The PDK used here is ASAP7 with modified .lib files: the timing, capacitance and power values were changed, while the .lef, .gds and wire RC files are unchanged. All results below are for the modified .lib, and differ from what the original PDK gives.

### src/rtl/spi_bus_pkg.sv
// Shared types and widths for the PET memory bus master that serves spi_bridge requests.
package spi_bus_pkg;

    localparam int BUS_ADDR_WIDTH = 17;
    localparam int BUS_DATA_WIDTH = 8;
    localparam int BUS_CNT_WIDTH  = 4;

    typedef enum logic [2:0] {
        IDLE,
        WAIT_SLOT,
        SETUP,
        STROBE,
        HOLD,
        DONE
    } spi_bus_state_t;

endpackage

### src/rtl/spi_bus_master.sv
// Executes one pending spi_bridge request as a single PET bus cycle inside the granted MCU slot,
// then returns read data and a level ready using a 4-phase handshake.
module spi_bus_master
    import spi_bus_pkg::*;
#(
    parameter int ADDR_WIDTH    = BUS_ADDR_WIDTH,
    parameter int DATA_WIDTH    = BUS_DATA_WIDTH,
    parameter int SETUP_CYCLES  = 2,
    parameter int STROBE_CYCLES = 4
) (
    input  logic                  clk_sys_i,
    input  logic                  reset_i,
    input  logic [ADDR_WIDTH-1:0] spi_addr_i,
    input  logic [DATA_WIDTH-1:0] spi_data_i,
    input  logic                  spi_rw_ni,
    input  logic                  spi_valid_i,
    output logic [DATA_WIDTH-1:0] spi_data_o,
    output logic                  spi_ready_o,
    input  logic                  slot_grant_i,
    output logic [ADDR_WIDTH-1:0] bus_addr_o,
    output logic [DATA_WIDTH-1:0] bus_data_o,
    output logic                  bus_data_oe_o,
    output logic                  bus_rw_no,
    output logic                  bus_strobe_o,
    output logic                  bus_active_o,
    input  logic [DATA_WIDTH-1:0] bus_data_i
);

    localparam logic [BUS_CNT_WIDTH-1:0] SETUP_LOAD  = BUS_CNT_WIDTH'(SETUP_CYCLES - 1);
    localparam logic [BUS_CNT_WIDTH-1:0] STROBE_LOAD = BUS_CNT_WIDTH'(STROBE_CYCLES - 1);

    spi_bus_state_t           state_q;
    logic [BUS_CNT_WIDTH-1:0] count_q;
    logic [ADDR_WIDTH-1:0]    busAddr_q;
    logic [DATA_WIDTH-1:0]    busData_q;
    logic [DATA_WIDTH-1:0]    spiData_q;
    logic                     busDataOe_q;
    logic                     busRwN_q;
    logic                     busStrobe_q;
    logic                     busActive_q;
    logic                     spiReady_q;
    logic                     acceptGrant;

    // The bus output registers double as the request latch, so nothing is sampled after acceptance.
    assign acceptGrant = spi_valid_i && slot_grant_i &&
                         ((state_q == IDLE) || (state_q == WAIT_SLOT));

    always_ff @(posedge clk_sys_i or posedge reset_i) begin
        if (reset_i) begin
            state_q     <= IDLE;
            count_q     <= '0;
            busAddr_q   <= '0;
            busData_q   <= '0;
            spiData_q   <= '0;
            busDataOe_q <= 1'b0;
            busRwN_q    <= 1'b1;
            busStrobe_q <= 1'b0;
            busActive_q <= 1'b0;
            spiReady_q  <= 1'b0;
        end else begin
            unique case (state_q)
                IDLE: begin
                    if (spi_valid_i) begin
                        state_q <= slot_grant_i ? SETUP : WAIT_SLOT;
                    end
                end
                WAIT_SLOT: begin
                    if (!spi_valid_i) begin
                        state_q <= IDLE;
                    end else if (slot_grant_i) begin
                        state_q <= SETUP;
                    end
                end
                SETUP: begin
                    if (count_q == '0) begin
                        state_q     <= STROBE;
                        count_q     <= STROBE_LOAD;
                        busStrobe_q <= 1'b1;
                    end else begin
                        count_q <= count_q - 1'b1;
                    end
                end
                STROBE: begin
                    if (count_q == '0) begin
                        state_q     <= HOLD;
                        busStrobe_q <= 1'b0;
                        if (busRwN_q) begin
                            spiData_q <= bus_data_i;
                        end
                    end else begin
                        count_q <= count_q - 1'b1;
                    end
                end
                HOLD: begin
                    // Withdrawn requests finish the bus cycle but never raise ready.
                    state_q     <= spi_valid_i ? DONE : IDLE;
                    spiReady_q  <= spi_valid_i;
                    busAddr_q   <= '0;
                    busData_q   <= '0;
                    busDataOe_q <= 1'b0;
                    busRwN_q    <= 1'b1;
                    busActive_q <= 1'b0;
                end
                DONE: begin
                    if (!spi_valid_i) begin
                        state_q    <= IDLE;
                        spiReady_q <= 1'b0;
                    end
                end
                default: begin
                    state_q <= IDLE;
                end
            endcase

            if (acceptGrant) begin
                count_q     <= SETUP_LOAD;
                busActive_q <= 1'b1;
                busAddr_q   <= spi_addr_i;
                busRwN_q    <= spi_rw_ni;
                busDataOe_q <= !spi_rw_ni;
                busData_q   <= spi_rw_ni ? '0 : spi_data_i;
            end
        end
    end

    assign spi_data_o    = spiData_q;
    assign spi_ready_o   = spiReady_q;
    assign bus_addr_o    = busAddr_q;
    assign bus_data_o    = busData_q;
    assign bus_data_oe_o = busDataOe_q;
    assign bus_rw_no     = busRwN_q;
    assign bus_strobe_o  = busStrobe_q;
    assign bus_active_o  = busActive_q;

endmodule

### config.mk
export PLATFORM = asap7
export DESIGN_NAME = spi_bus_master
export DESIGN_NICKNAME = d
export VERILOG_FILES = /design/src/rtl/spi_bus_pkg.sv /design/src/rtl/spi_bus_master.sv
export SDC_FILE = /design/constraint.sdc
export NUM_CORES = 1
export LEC_CHECK = 0
export CAP_MARGIN = 5
export CORE_MARGIN = 2
export CORE_UTILIZATION = 62
export CORNER = TC
export CTS_CLUSTER_DIAMETER = 40
export DETAILED_ROUTE_END_ITERATION = 10
export DONT_BUFFER_PORTS = 1
export PLACE_DENSITY = 0.88
export SLEW_MARGIN = 25
export SYNTH_ARGS = -nofsm -noshare
export SYNTH_HDL_FRONTEND = slang
export SYNTH_SLANG_ARGS = --single-unit
export TC_NLDM_LIB_FILES = /design/modified/asap7sc7p5t_AO_RVT_TT_nldm_211120.lib /design/modified/asap7sc7p5t_INVBUF_RVT_TT_nldm_220122.lib /design/modified/asap7sc7p5t_OA_RVT_TT_nldm_211120.lib /design/modified/asap7sc7p5t_SIMPLE_RVT_TT_nldm_211120.lib /design/modified/asap7sc7p5t_SEQ_RVT_TT_nldm_220123.lib
### constraint.sdc
# times in ps, capacitances in fF
create_clock -name clk_sys_i -period 670 [get_ports clk_sys_i]
set_input_delay 134 -clock clk_sys_i [delete_from_list [all_inputs] [get_ports clk_sys_i]]
set_output_delay 134 -clock clk_sys_i [all_outputs]
set_load 1 [all_outputs]
### asap7_excerpts/config.mk
# Some lines of asap7/config.mk
# The design's config.mk overrides what is set with ?=.
export DONT_USE_CELLS          = *x1p*_ASAP7* *xp*_ASAP7*
export DONT_USE_CELLS          += SDF* ICG*
export PLACE_DENSITY ?= 0.60
export MIN_ROUTING_LAYER       ?= M2
export MIN_CLK_ROUTING_LAYER   ?= M4
export MAX_ROUTING_LAYER       ?= M7
### asap7_excerpts/tech.lef
# Some lines of asap7/lef/asap7_tech_1x_201209.lef
LAYER M2
  TYPE ROUTING ;
  DIRECTION HORIZONTAL ;
  WIDTH 0.018 ;
  PITCH 0.045 0.036 ;
END M2
LAYER M3
  TYPE ROUTING ;
  DIRECTION VERTICAL ;
  PITCH 0.036 ;
  WIDTH 0.018 ;
END M3
LAYER M4
  TYPE ROUTING ;
  DIRECTION HORIZONTAL ;
  PITCH 0.048 ;
  WIDTH 0.024 ;
END M4
LAYER M5
  TYPE ROUTING ;
  DIRECTION VERTICAL ;
  PITCH 0.048 ;
  WIDTH 0.024 ;
END M5
LAYER M6
  TYPE ROUTING ;
  DIRECTION HORIZONTAL ;
  PITCH 0.064 ;
  WIDTH 0.032 ;
END M6
LAYER M7
  TYPE ROUTING ;
  DIRECTION VERTICAL ;
  PITCH 0.064 ;
  WIDTH 0.032 ;
  TYPE ROUTING ;
  DIRECTION VERTICAL ;
END M7
# Some lines of asap7/lef/asap7sc7p5t_28_R_1x_220121a.lef
SITE asap7sc7p5t
  CLASS CORE ;
  SIZE 0.054 BY 0.270 ;
END asap7sc7p5t
### asap7_excerpts/setRC.tcl
# Some lines of asap7/setRC.tcl
# Resistance in kohm and capacitance in fF, per um of wire. Final timing uses extracted values instead.
set_layer_rc -layer M2 -resistance 4.62311E-02 -capacitance 1.84542E-01
set_layer_rc -layer M3 -resistance 3.63251E-02 -capacitance 1.53955E-01
set_layer_rc -layer M4 -resistance 2.03083E-02 -capacitance 1.89434E-01
set_layer_rc -layer M5 -resistance 1.93005E-02 -capacitance 1.71593E-01
set_layer_rc -layer M6 -resistance 1.18619E-02 -capacitance 1.76146E-01
set_layer_rc -layer M7 -resistance 1.25311E-02 -capacitance 1.47030E-01
set_wire_rc -signal -resistance 3.23151E-02 -capacitance 1.73323E-01
set_wire_rc -clock -resistance 5.13971E-02 -capacitance 1.44549E-01
### asap7_excerpts/modified/cells.lib
/* modified .lib: these are not the original PDK's values */
/* An excerpt, not the whole library; the values are the modified ones that the flow read. It holds,
   for a selection of cell families, the type with the most total area after synthesis of the first
   run. Some cells of the worst setup path after synthesis of the first run are included. Some of
   that path's arcs have their delay table, with only the index points near the path's slews and
   loads. Where several tables fit an arc's edges, the slowest sets its delay; tables that set no
   delay on this path are left out. The other tables are samples, cut to their first index points.
   All files have the units and conditions of the first. Other cells, attributes and tables are
   omitted. */
/* /design/modified/asap7sc7p5t_AO_RVT_TT_nldm_211120.lib (modified) */
library (asap7sc7p5t_AO_RVT_TT_nldm_211120) {
  delay_model : table_lookup;
  capacitive_load_unit (1,ff);
  leakage_power_unit : "1pW";
  time_unit : "1ps";
  voltage_unit : "1V";
  nom_voltage : 0.7;
  lu_table_template (delay_template_7x7_x1) {
    variable_1 : input_net_transition;
    variable_2 : total_output_net_capacitance;
  }
  power_lut_template (power_template_7x7_x1) {
    variable_1 : input_transition_time;
    variable_2 : total_output_net_capacitance;
  }
  cell (AO32x1_ASAP7_75t_R) {
    area : 0.11664;
    leakage_power () {
      value : 65.4214;
    }
    pin (Y) {
      direction : output;
      function : "(A1 * A2 * A3) + (B1 * B2)";
      timing () {
        related_pin : "B1";
        timing_sense : positive_unate;
        timing_type : combinational;
        when : "(A1 * A2 * !A3 * B2)";
        cell_fall (delay_template_7x7_x1) {
          index_1 ("20, 40");
          index_2 ("0.72, 1.44");
          values ( \
            "25.9704, 28.7204", \
            "31.1919, 33.9308" \
          );
        }
      }
      internal_power () {
        related_pin : "B2";
        when : "(!A1 * !A2 * !A3 * B1)";
        rise_power (power_template_7x7_x1) {
          index_1 ("5, 10, 20");
          index_2 ("0.72, 1.44, 2.88");
          values ( \
            "0.181837, 0.188432, 0.195227", \
            "0.17737, 0.183889, 0.190856", \
            "0.170515, 0.175384, 0.180533" \
          );
        }
      }
    }
    pin (A1) {
      direction : input;
      capacitance : 0.602879;
    }
    pin (A2) {
      direction : input;
      capacitance : 0.500246;
    }
    pin (A3) {
      direction : input;
      capacitance : 0.558392;
    }
    pin (B1) {
      direction : input;
      capacitance : 0.531661;
    }
    pin (B2) {
      direction : input;
      capacitance : 0.48136;
    }
  }
}
/* /design/modified/asap7sc7p5t_INVBUF_RVT_TT_nldm_220122.lib (modified) */
library (asap7sc7p5t_INVBUF_RVT_TT_nldm_211120) {
  lu_table_template (delay_template_7x7_x1) {
    variable_1 : input_net_transition;
    variable_2 : total_output_net_capacitance;
  }
  power_lut_template (power_template_7x7_x1) {
    variable_1 : input_transition_time;
    variable_2 : total_output_net_capacitance;
  }
  cell (BUFx2_ASAP7_75t_R) {
    area : 0.0729;
    leakage_power () {
      value : 65.4845;
    }
    pin (Y) {
      direction : output;
      function : "A";
      timing () {
        related_pin : "A";
        timing_sense : positive_unate;
        timing_type : combinational;
        cell_fall (delay_template_7x7_x1) {
          index_1 ("10, 20, 40, 80");
          index_2 ("2.88, 5.76");
          values ( \
            "20.67, 25.3544", \
            "23.869, 28.4938", \
            "29.7452, 34.4481", \
            "37.8648, 42.8097" \
          );
        }
      }
    }
    pin (A) {
      direction : input;
      capacitance : 0.59305;
    }
  }
  cell (INVx1_ASAP7_75t_R) {
    area : 0.04374;
    leakage_power () {
      value : 24.0446;
    }
    pin (Y) {
      direction : output;
      function : "!A";
      timing () {
        related_pin : "A";
        timing_sense : negative_unate;
        timing_type : combinational;
        cell_rise (delay_template_7x7_x1) {
          index_1 ("5, 10, 20");
          index_2 ("0.72, 1.44");
          values ( \
            "8.35765, 11.9079", \
            "10.5262, 14.0552", \
            "14.0278, 18.475" \
          );
        }
      }
      internal_power () {
        related_pin : "A";
        rise_power (power_template_7x7_x1) {
          index_1 ("5, 10");
          index_2 ("0.72, 1.44");
          values ( \
            "0.173854, 0.178403", \
            "0.166219, 0.17051" \
          );
        }
      }
    }
    pin (A) {
      direction : input;
      capacitance : 0.675722;
    }
  }
}
/* /design/modified/asap7sc7p5t_OA_RVT_TT_nldm_211120.lib (modified) */
library (asap7sc7p5t_OA_RVT_TT_nldm_211120) {
  lu_table_template (delay_template_7x7_x1) {
    variable_1 : input_net_transition;
    variable_2 : total_output_net_capacitance;
  }
  cell (OA21x2_ASAP7_75t_R) {
    area : 0.10206;
    leakage_power () {
      value : 97.8021;
    }
    pin (Y) {
      direction : output;
      function : "(A1 * B) + (A2 * B)";
      timing () {
        related_pin : "A1";
        timing_sense : positive_unate;
        timing_type : combinational;
        cell_rise (delay_template_7x7_x1) {
          index_1 ("5, 10, 20");
          index_2 ("1.44, 2.88");
          values ( \
            "25.0315, 29.4081", \
            "26.8364, 31.21", \
            "30.7648, 35.072" \
          );
        }
      }
    }
    pin (A1) {
      direction : input;
      capacitance : 0.54359;
    }
    pin (A2) {
      direction : input;
      capacitance : 0.573193;
    }
    pin (B) {
      direction : input;
      capacitance : 0.561201;
    }
  }
}
/* /design/modified/asap7sc7p5t_SIMPLE_RVT_TT_nldm_211120.lib (modified) */
library (asap7sc7p5t_SIMPLE_RVT_TT_nldm_211120) {
  lu_table_template (delay_template_7x7_x1) {
    variable_1 : input_net_transition;
    variable_2 : total_output_net_capacitance;
  }
  cell (AND2x2_ASAP7_75t_R) {
    area : 0.08748;
    pin (Y) {
      direction : output;
      function : "(A * B)";
      timing () {
        related_pin : "B";
        timing_sense : positive_unate;
        timing_type : combinational;
        cell_rise (delay_template_7x7_x1) {
          index_1 ("5, 10, 20");
          index_2 ("2.88, 5.76");
          values ( \
            "24.3797, 31.0502", \
            "26.1262, 32.773", \
            "29.329, 35.9955" \
          );
        }
      }
    }
    pin (A) {
      direction : input;
      capacitance : 0.44466;
    }
    pin (B) {
      direction : input;
      capacitance : 0.484216;
    }
  }
  cell (AND3x1_ASAP7_75t_R) {
    area : 0.08748;
    leakage_power () {
      value : 58.4408;
    }
    pin (Y) {
      direction : output;
      function : "(A * B * C)";
      timing () {
        related_pin : "C";
        timing_sense : positive_unate;
        timing_type : combinational;
        cell_rise (delay_template_7x7_x1) {
          index_1 ("5, 10");
          index_2 ("0.72, 1.44");
          values ( \
            "24.6997, 28.6733", \
            "25.7415, 29.7083" \
          );
        }
      }
    }
    pin (A) {
      direction : input;
      capacitance : 0.542575;
    }
    pin (B) {
      direction : input;
      capacitance : 0.508774;
    }
    pin (C) {
      direction : input;
      capacitance : 0.508107;
    }
  }
  cell (NAND2x1_ASAP7_75t_R) {
    area : 0.08748;
    leakage_power () {
      value : 52.0042;
    }
    pin (Y) {
      direction : output;
      function : "(!A) + (!B)";
      timing () {
        related_pin : "A";
        timing_sense : negative_unate;
        timing_type : combinational;
        cell_rise (delay_template_7x7_x1) {
          index_1 ("5, 10, 20");
          index_2 ("0.72, 1.44");
          values ( \
            "11.8299, 15.2091", \
            "13.7854, 17.2756", \
            "17.9558, 21.3801" \
          );
        }
      }
    }
    pin (A) {
      direction : input;
      capacitance : 1.29714;
    }
    pin (B) {
      direction : input;
      capacitance : 1.29733;
    }
  }
  cell (NOR2x1_ASAP7_75t_R) {
    area : 0.08748;
    leakage_power () {
      value : 39.3901;
    }
    pin (Y) {
      direction : output;
      function : "(!A * !B)";
      timing () {
        related_pin : "A";
        timing_sense : negative_unate;
        timing_type : combinational;
        cell_fall (delay_template_7x7_x1) {
          index_1 ("20, 40");
          index_2 ("2.88, 5.76");
          values ( \
            "15.547, 22.3844", \
            "20.4874, 27.5828" \
          );
        }
      }
    }
    pin (A) {
      direction : input;
      capacitance : 1.02139;
    }
    pin (B) {
      direction : input;
      capacitance : 1.03752;
    }
  }
  cell (OR2x2_ASAP7_75t_R) {
    area : 0.08748;
    leakage_power () {
      value : 87.1079;
    }
    pin (Y) {
      direction : output;
      function : "(A) + (B)";
      timing () {
        related_pin : "A";
        timing_sense : positive_unate;
        timing_type : combinational;
        cell_rise (delay_template_7x7_x1) {
          index_1 ("5, 10");
          index_2 ("1.44, 2.88, 5.76");
          values ( \
            "24.6709, 29.1695, 37.2169", \
            "27.0233, 31.5431, 39.5942" \
          );
        }
      }
    }
    pin (A) {
      direction : input;
      capacitance : 0.60806;
    }
    pin (B) {
      direction : input;
      capacitance : 0.624917;
    }
  }
  cell (TIEHIx1_ASAP7_75t_R) {
    area : 0.04374;
    leakage_power () {
      value : 0.412112;
    }
    pin (H) {
      direction : output;
      function : "1";
    }
  }
}
/* /design/modified/asap7sc7p5t_SEQ_RVT_TT_nldm_220123.lib (modified) */
library (asap7sc7p5t_SEQ_RVT_TT_nldm_220123) {
  lu_table_template (delay_template_7x7) {
    variable_1 : input_net_transition;
    variable_2 : total_output_net_capacitance;
  }
  power_lut_template (passive_power_template_7x1) {
    variable_1 : input_transition_time;
  }
  cell (DFFASRHQNx1_ASAP7_75t_R) {
    area : 0.37908;
    leakage_power () {
      value : 132.735;
    }
    pin (QN) {
      direction : output;
      function : "IQN";
      timing () {
        related_pin : "CLK";
        timing_sense : non_unate;
        timing_type : rising_edge;
        cell_rise (delay_template_7x7) {
          index_1 ("5, 10");
          index_2 ("0.72, 1.44, 2.88");
          values ( \
            "35.9002, 39.5308, 45.5011", \
            "37.1075, 40.7369, 46.7113" \
          );
        }
      }
    }
    pin (CLK) {
      direction : input;
      capacitance : 0.45827;
      internal_power () {
        when : "(!D * !RESETN * !SETN * !QN)";
        rise_power (passive_power_template_7x1) {
          index_1 ("5, 10");
          values ( \
            "0.309736, 0.306365" \
          );
        }
      }
    }
    pin (D) {
      direction : input;
      capacitance : 0.556062;
    }
    pin (RESETN) {
      direction : input;
      capacitance : 0.732392;
    }
    pin (SETN) {
      direction : input;
      capacitance : 1.06866;
    }
    ff (IQN,IQNN) {
      clear : "!SETN";
      clocked_on : "CLK";
      next_state : "!D";
      preset : "!RESETN";
    }
  }
}
# results with the modified .lib
# [The excerpt's cells in the synthesized netlist of the first run]
[synth_cell_usage] cell_type="DFFASRHQNx1" n=45 total_area_um2=17.059
[synth_cell_usage] cell_type="AO32x1" n=18 total_area_um2=2.100
[synth_cell_usage] cell_type="INVx1" n=43 total_area_um2=1.881
[synth_cell_usage] cell_type="OA21x2" n=10 total_area_um2=1.021
[synth_cell_usage] cell_type="OR2x2" n=8 total_area_um2=0.700
[synth_cell_usage] cell_type="BUFx2" n=7 total_area_um2=0.510
[synth_cell_usage] cell_type="AND3x1" n=5 total_area_um2=0.437
[synth_cell_usage] cell_type="NAND2x1" n=4 total_area_um2=0.350
[synth_cell_usage] cell_type="NOR2x1" n=4 total_area_um2=0.350
[synth_cell_usage] cell_type="AND2x2" n=2 total_area_um2=0.175
[synth_cell_usage] cell_type="TIEHIx1" n=1 total_area_um2=0.044
[synth_cell_usage] cell_type="types not in the excerpt (14)" n=26 total_area_um2=3.295
[synth_cell_usage] cell_type="all cells" n=173 total_area_um2=27.921

# [Cell delays on the worst setup path before layout of the first run]
# OpenSTA, ideal clock, no wires.
[synth_launch] path_kind="in2reg" port_arrival_ps=134.0
[synth_arcs] cell_type="AND3x1" pins="C -> Y" edges="rise -> rise" input_transition_ps=0.0 output_load_fF=1.08 cell_delay_ps=25.6
[synth_arcs] cell_type="AND2x2" pins="B -> Y" edges="rise -> rise" input_transition_ps=17.2 output_load_fF=3.41 cell_delay_ps=29.7
[synth_arcs] cell_type="NOR2x1" pins="A -> Y" edges="rise -> fall" input_transition_ps=21.8 output_load_fF=4.91 cell_delay_ps=20.8
[synth_arcs] cell_type="BUFx2" pins="A -> Y" edges="fall -> fall" input_transition_ps=28.7 output_load_fF=5.32 cell_delay_ps=30.4
[synth_arcs] cell_type="AO32x1" pins="B1 -> Y" edges="fall -> fall" input_transition_ps=20.1 output_load_fF=0.55 cell_delay_ps=25.3
[synth_path_end] t_arrival_ps=265.8 required_ps=664.1 setup_slack_ps=398.3

# results with the modified .lib
==> impl_metrics.ini, run 1 <==
[status]
status = finished, final reports clean

[routing]
detail_route.first_pass.iterations = 3
dr.max_layer_used = M5
detailroute.via_count = 1855
m3_wirelength_um = 272
violation_count_after_the_first_detailed_routing_iteration = 40
m4WireLength_um = 111
route.detailed.drc = 0
m2_length_um = 154
post_drt_wl_per_cell_um = 2.26
post_route_ant_nets = 0
totalWireLength_um = 607
ratio_of_routed_vias_to_standard_cells = 6.92

[logic_synthesis]
synth_async_sr_flop_share = 1.00
synthAdderAreaFrac = 0
synth.top_cells.by_count = 45 x DFFASRHQNx1_ASAP7_75t_R, 43 x INVx1_ASAP7_75t_R, 18 x AO32x1_ASAP7_75t_R
synthesis.yosys.warnings = 1
synth_comb_area_leader = compound AO/OA/AOI/OAI gates
synth_compound_area_frac = 0.192
post_synth_inst_count = 173
cell_taking_the_most_area_after_synthesis = DFFASRHQNx1_ASAP7_75t_R
postSynth.topFlopCell = DFFASRHQNx1_ASAP7_75t_R
synth_xor_area_frac = 0
yosys.area_share.simple = 0.110
synthTopCellsByArea = DFFASRHQNx1_ASAP7_75t_R 61%, AO32x1_ASAP7_75t_R 7.5%, INVx1_ASAP7_75t_R 6.7%
syn-cell-area_um2 = 27.9
synth.avg_cell_area_um2 = 0.161
post-synth-top-area-fraction = 0.611
synth.ff_latch_count = 45
seq_area_frac_synth = 0.611
synthDistinctLibCells = 25
post-synth-top-count-cell = DFFASRHQNx1_ASAP7_75t_R

[global_route]
grt_start_max_net_pins = 46
grt_remaining_overflow = 0
grt.total_usage = 0.0605
grt_first_pass_wirelength_um = 857
first_global_vias = 1605

[clock_network]
postCtsSetupBuffers = 0
cts-buffers-inserted = 5
postCtsResizedCells = 0
htreeDepth = 2
clock_transition_time_at_the_flip_flop_clock_pins_of_the_worst_setup_and_hold_paths_ps = 34
clkLatencyLatePin_ps = 49
tritoncts = built
post_cts_hold_buffer_count = 0
clock_tree.root_cell = BUFx2_ASAP7_75t_R
cts_num_sinks = 45
cts_max_path_buffers = 2

[sta]
timing_max_transition_violations_final = 0
timing.final.hold_violations = 0
post-route-period-util = 0.493
fin_skew_ps = 5.16
post-route-min-period_ps = 330
worst_tran_pin_value_ps = 152
fmax_mhz = 3030
report.final.setup_viol = 0
setup_repair_after_global_routing_missed_its_margin = no
relSlewSlack = 0.525
fin_setup_tns_ps = 0

[critical_path]
worst_setup_path_start_kind = input port
path_class = in -> reg
worstPathMaxFanout = 27
reg2reg_slack_ps = 346
cp-end-kind = flop
worst-endpoint-arrival_ps = 373
data_required_time_at_the_worst_endpoint_ps = 713

[floorplanning]
die_area_um2 = 115
die-width_um = 10.7
ioPinCount = 76
die-height_um = 10.7
fp-row-count = 24
core-area_um2 = 43.0
start_util = 0.649

[hold_path]
worst_hold_path_type = reg -> reg

[layout]
area_growth_synth_to_finish_pct = 14.9
final_cells = 268
final.fill_count = 184
diodes = 0
layout.nets = 257
post_route_cells_drive_above_1_share = 0.173
area.sequential_um2 = 17.1
multi_input_area_um2 = 8.43

[placement]
dp_hpwl_um = 464
port_buffers = 0
placed_cells_incl_taps = 258
place_congestion = 0.551

[power_and_ir_drop]
totalPowerFinal_mw = 0.379
worst_supply_voltage_drop_on_vdd_v = 0.00259
pwr_density_cell_mw_per_mm2 = 11800
cellLeakagePower_nw = 8.54

[job]
drv.max_cap_violation_count = 0
## layer usage
layer,vias to the layer above,global-route usage
M6,0,0
M1,624,-
M5,0,0.0372
M3,211,0.115
M4,50,0.0408
M2,970,0.106
M7,-,0
## cell families after synthesis
group	Yosys count
flip-flops	45
AO/OA/AOI/OAI	46
AND/OR/NAND/NOR	31
other	1
buffers and inverters	50
## worst paths after layout
check | endpoint | cells past startpoint | startpoint
worst max-delay path | bus_addr_o[14] | 4 | slot_grant_i
worst min-delay path | bus_active_o | 1 | bus_active_o
worst max register to register | bus_addr_o[14] | 4 | state_q[2]
worst min register to register | bus_active_o | 1 | bus_active_o
max in group asynchronous | bus_rw_no | 3 | reset_i
min in group asynchronous | spi_data_o[4] | 1 | reset_i
## worst max-delay path: stages
cell	delay [ps]
AND3x1_ASAP7_75t_R	85
AND2x2_ASAP7_75t_R	53
NOR2x1_ASAP7_75t_R	53
AO32x1_ASAP7_75t_R	43
## layout by cell type, fill, tap and decap left out, drive strengths merged, types with 4 or more instances in the layout
| cell | count |
|---|---|
| DFFASRHQN | 45 |
| AO22 | 8 |
| OA21 | 10 |
| BUF | 10 |
| INV | 43 |
| AO32 | 18 |
| TIEHI | 45 |
| NAND2 | 5 |
| AND3 | 5 |
| OR2 | 9 |
| NOR2 | 4 |
## report_power, final
group	internal, mW	switching, mW	total (mW)
sequential	0.145	0.0220	0.167
combinational	0.0851	0.0640	0.149
clock	0.0398	0.0241	0.0638
total	0.269	0.110	0.379
## state kept, by name, summed over array words and instances (netlist names)
signal and flops:
bus_addr_o 17, bus_data_o 8, spi_data_o 8, count_q 4, state_q 3, bus_active_o 1, bus_data_oe_o 1, bus_rw_no 1
bus_strobe_o 1, spi_ready_o 1
## metrics by stage
stage	instance area, um2	worst slack (ps)	hold WS (ps)	util
after global placement	30.7	301	44.4	0.714
final	32.1	340	43.0	0.745
after floorplan	29.8	342	42.7	-
after global routing	32.1	333	43.8	0.745
after detailed placement	30.7	293	44.4	0.714
after CTS	31.7	343	43.1	0.736
## layout make-up
class                      instances  share of cell area
multi-input combinational         77               0.263
tie                               45              0.0614
timing repair buffer               2              0.0127
sequential                        45               0.532
tap                               48              0.0436
inverter                          43              0.0591
clock buffer                       8              0.0286
(Power assumes the default switching activity.)
==> inputs of run 2 (changes only) <==
--- a/config.mk
+++ b/config.mk
@@ -5,6 +5,7 @@
 export SDC_FILE = /design/constraint.sdc
 export NUM_CORES = 1
 export LEC_CHECK = 0
+export ABC_AREA = 1
 export CAP_MARGIN = 5
 export CORE_MARGIN = 2
 export CORE_UTILIZATION = 62
==> constraint.sdc (replaced) <==
# times in ps, capacitances in fF
create_clock -name clk_sys_i -period 310 [get_ports clk_sys_i]
set_input_delay 62 -clock clk_sys_i [delete_from_list [all_inputs] [get_ports clk_sys_i]]
set_output_delay 62 -clock clk_sys_i [all_outputs]
set_load 1 [all_outputs]
# results with the modified .lib
==> impl_metrics.ini, run 2 <==
[logic_synthesis]
yosys.area_share.simple = 0.196
synthTopCellsByArea = DFFASRHQNx1_ASAP7_75t_R 54%, NOR2x1_ASAP7_75t_R 8.8%, AO22x1_ASAP7_75t_R 7.9%
synth.ff_latch_count = 45
cell_taking_the_most_area_after_synthesis = DFFASRHQNx1_ASAP7_75t_R
synth_xor_area_frac = 0.00507
synth_compound_area_frac = 0.165
synth_async_sr_flop_share = 1.00
synth_comb_area_leader = simple AND/OR/NAND/NOR gates
seq_area_frac_synth = 0.539
postSynth.topFlopCell = DFFASRHQNx1_ASAP7_75t_R
synth.top_cells.by_count = 54 x INVx1_ASAP7_75t_R, 45 x DFFASRHQNx1_ASAP7_75t_R, 32 x NOR2x1_ASAP7_75t_R
synthAdderAreaFrac = 0
synth.avg_cell_area_um2 = 0.154
syn-cell-area_um2 = 31.6
post_synth_inst_count = 206
synthesis.yosys.warnings = 1
post-synth-top-count-cell = INVx1_ASAP7_75t_R
post-synth-top-area-fraction = 0.539
synthDistinctLibCells = 20

[layout]
area_growth_synth_to_finish_pct = 12.3
largest_reg_flops = 17
final.fill_count = 260
post_route_cells_drive_above_1_share = 0.0827
most_common_cell_after_layout_fill_and_taps_aside = INVx1_ASAP7_75t_R
most-common-layout-cells = 53 x INVx1_ASAP7_75t_R, 45 x DFFASRHQNx1_ASAP7_75t_R, 45 x TIEHIx1_ASAP7_75t_R
diodes = 0
layout.nets = 292

[sta]
timing_max_transition_violations_final = 0
fin_skew_ps = 5.01
worst_tran_pin_value_ps = 129
fmax_mhz = 4070
timing.final.hold_violations = 0
post-route-period-util = 0.792
relSlewSlack = 0.596
report.final.setup_viol = 0
fin_setup_tns_ps = 0
post-route-min-period_ps = 246
setup_repair_after_global_routing_missed_its_margin = no

[clock_network]
postCtsSetupBuffers = 0
clock_tree.root_cell = BUFx2_ASAP7_75t_R
cts_num_sinks = 45
cts_max_path_buffers = 2
clock_transition_time_at_the_flip_flop_clock_pins_of_the_worst_setup_and_hold_paths_ps = 35
post_cts_hold_buffer_count = 0
tritoncts = built
cts-buffers-inserted = 5
postCtsResizedCells = 0
clkLatencyLatePin_ps = 49
htreeDepth = 2

[critical_path]
cp_cell_sequence = INVx1
cp-end-kind = output port
crit_path_max_incr_delay_ps = 84
worstPathMaxFanout = 10
data_required_time_at_the_worst_endpoint_ps = 248
path_class = reg -> out
crit_path_top_delay_cell = DFFASRHQNx1_ASAP7_75t_R
critical_path_buf_inv_count = 1
worst-endpoint-arrival_ps = 184
worst_setup_path_start_kind = flop
critical-path-top-delay-family = flip-flops

[power_and_ir_drop]
worst_supply_voltage_drop_on_vdd_v = 0.00453
cellLeakagePower_nw = 8.56
pwr_density_cell_mw_per_mm2 = 23700
totalPowerFinal_mw = 0.842

[floorplanning]
start_util = 0.663
core-area_um2 = 47.7
die-height_um = 11.1
fp-row-count = 25
ioPinCount = 76
die-width_um = 11.1
die_area_um2 = 124

[global_route]
grt_first_pass_wirelength_um = 965
grt_remaining_overflow = 0
grt.total_usage = 0.0623
grt_start_max_net_pins = 33
first_global_vias = 1808

[hold_path]
worst_hold_path_type = in -> reg

[placement]
port_buffers = 0
place_congestion = 0.552
dp_hpwl_um = 515

[routing]
detail_route.first_pass.iterations = 4
post_route_ant_nets = 0
violation_count_after_the_first_detailed_routing_iteration = 27
ratio_of_routed_vias_to_standard_cells = 6.36
post_drt_wl_per_cell_um = 2.07
route.detailed.drc = 0
detailroute.via_count = 1932
totalWireLength_um = 628

[job]
drv.max_cap_violation_count = 0

[status]
status = finished, final reports clean
run 2: final cells by class:
| class | count | area (um2) | share of cell area |
|---|---|---|---|
| Tap cell | 50 | 1.46 | 0.0410 |
| Multi-Input combinational cell | 98 | 11.6 | 0.325 |
| Inverter | 56 | 2.55 | 0.0718 |
| Clock inverter | 1 | 0.0875 | 0.00246 |
| Tie cell | 45 | 1.97 | 0.0554 |
| Timing Repair Buffer | 3 | 0.321 | 0.00902 |
| Clock buffer | 6 | 0.539 | 0.0152 |
| Sequential cell | 45 | 17.1 | 0.480 |
run 2: kinds of logic after synthesis:
logic type,count (synthesis)
AO/OA/AOI/OAI,42
AND/OR/NAND/NOR,55
other,1
flip-flops,45
buffers and inverters,62
XOR/XNOR,1
run 2: metrics by stage:
stage	instances	util	area (um2)	hold slack [ps]	setup slack (ps)
final	304	0.744	35.5	12.9	64.3
after CTS	304	0.744	35.5	12.0	61.9
after global routing	304	0.744	35.5	9.19	55.0
after detailed placement	297	0.731	34.9	42.4	70.9
after floorplan	250	-	33.6	40.5	53.9
after global placement	297	0.731	34.9	42.1	74.6
run 2: worst paths after layout:
| check | startpoint | end | slack [ps] | cells after the start |
|---|---|---|---|---|
| setup / recovery | bus_rw_no | bus_rw_no | 64 | 1 |
| max in group asynchronous | reset_i | bus_addr_o[6] | 209 | 2 |
| hold / removal | spi_addr_i[13] | bus_addr_o[13] | 13 | 1 |
| hold reg to reg | bus_data_oe_o | bus_data_oe_o | 41 | 1 |
| min in group asynchronous | reset_i | bus_addr_o[13] | 31 | 1 |
| setup reg to reg | state_q[2] | spi_data_o[3] | 65 | 8 |
run 2: report_power, final:
part           internal (mW)  total (mW)  switching, mW
clock                 0.0480       0.102         0.0535
sequential             0.316       0.369         0.0530
combinational          0.163       0.371          0.208
total                  0.527       0.842          0.315
run 2: layer usage:
metal	wire, um	vias to the layer above	GRT usage
M1	-	697	-
M2	191	1016	0.123
M3	266	168	0.109
M4	111	51	0.0428
M5	59	0	0.0353
M6	0	0	0
M7	0	-	0
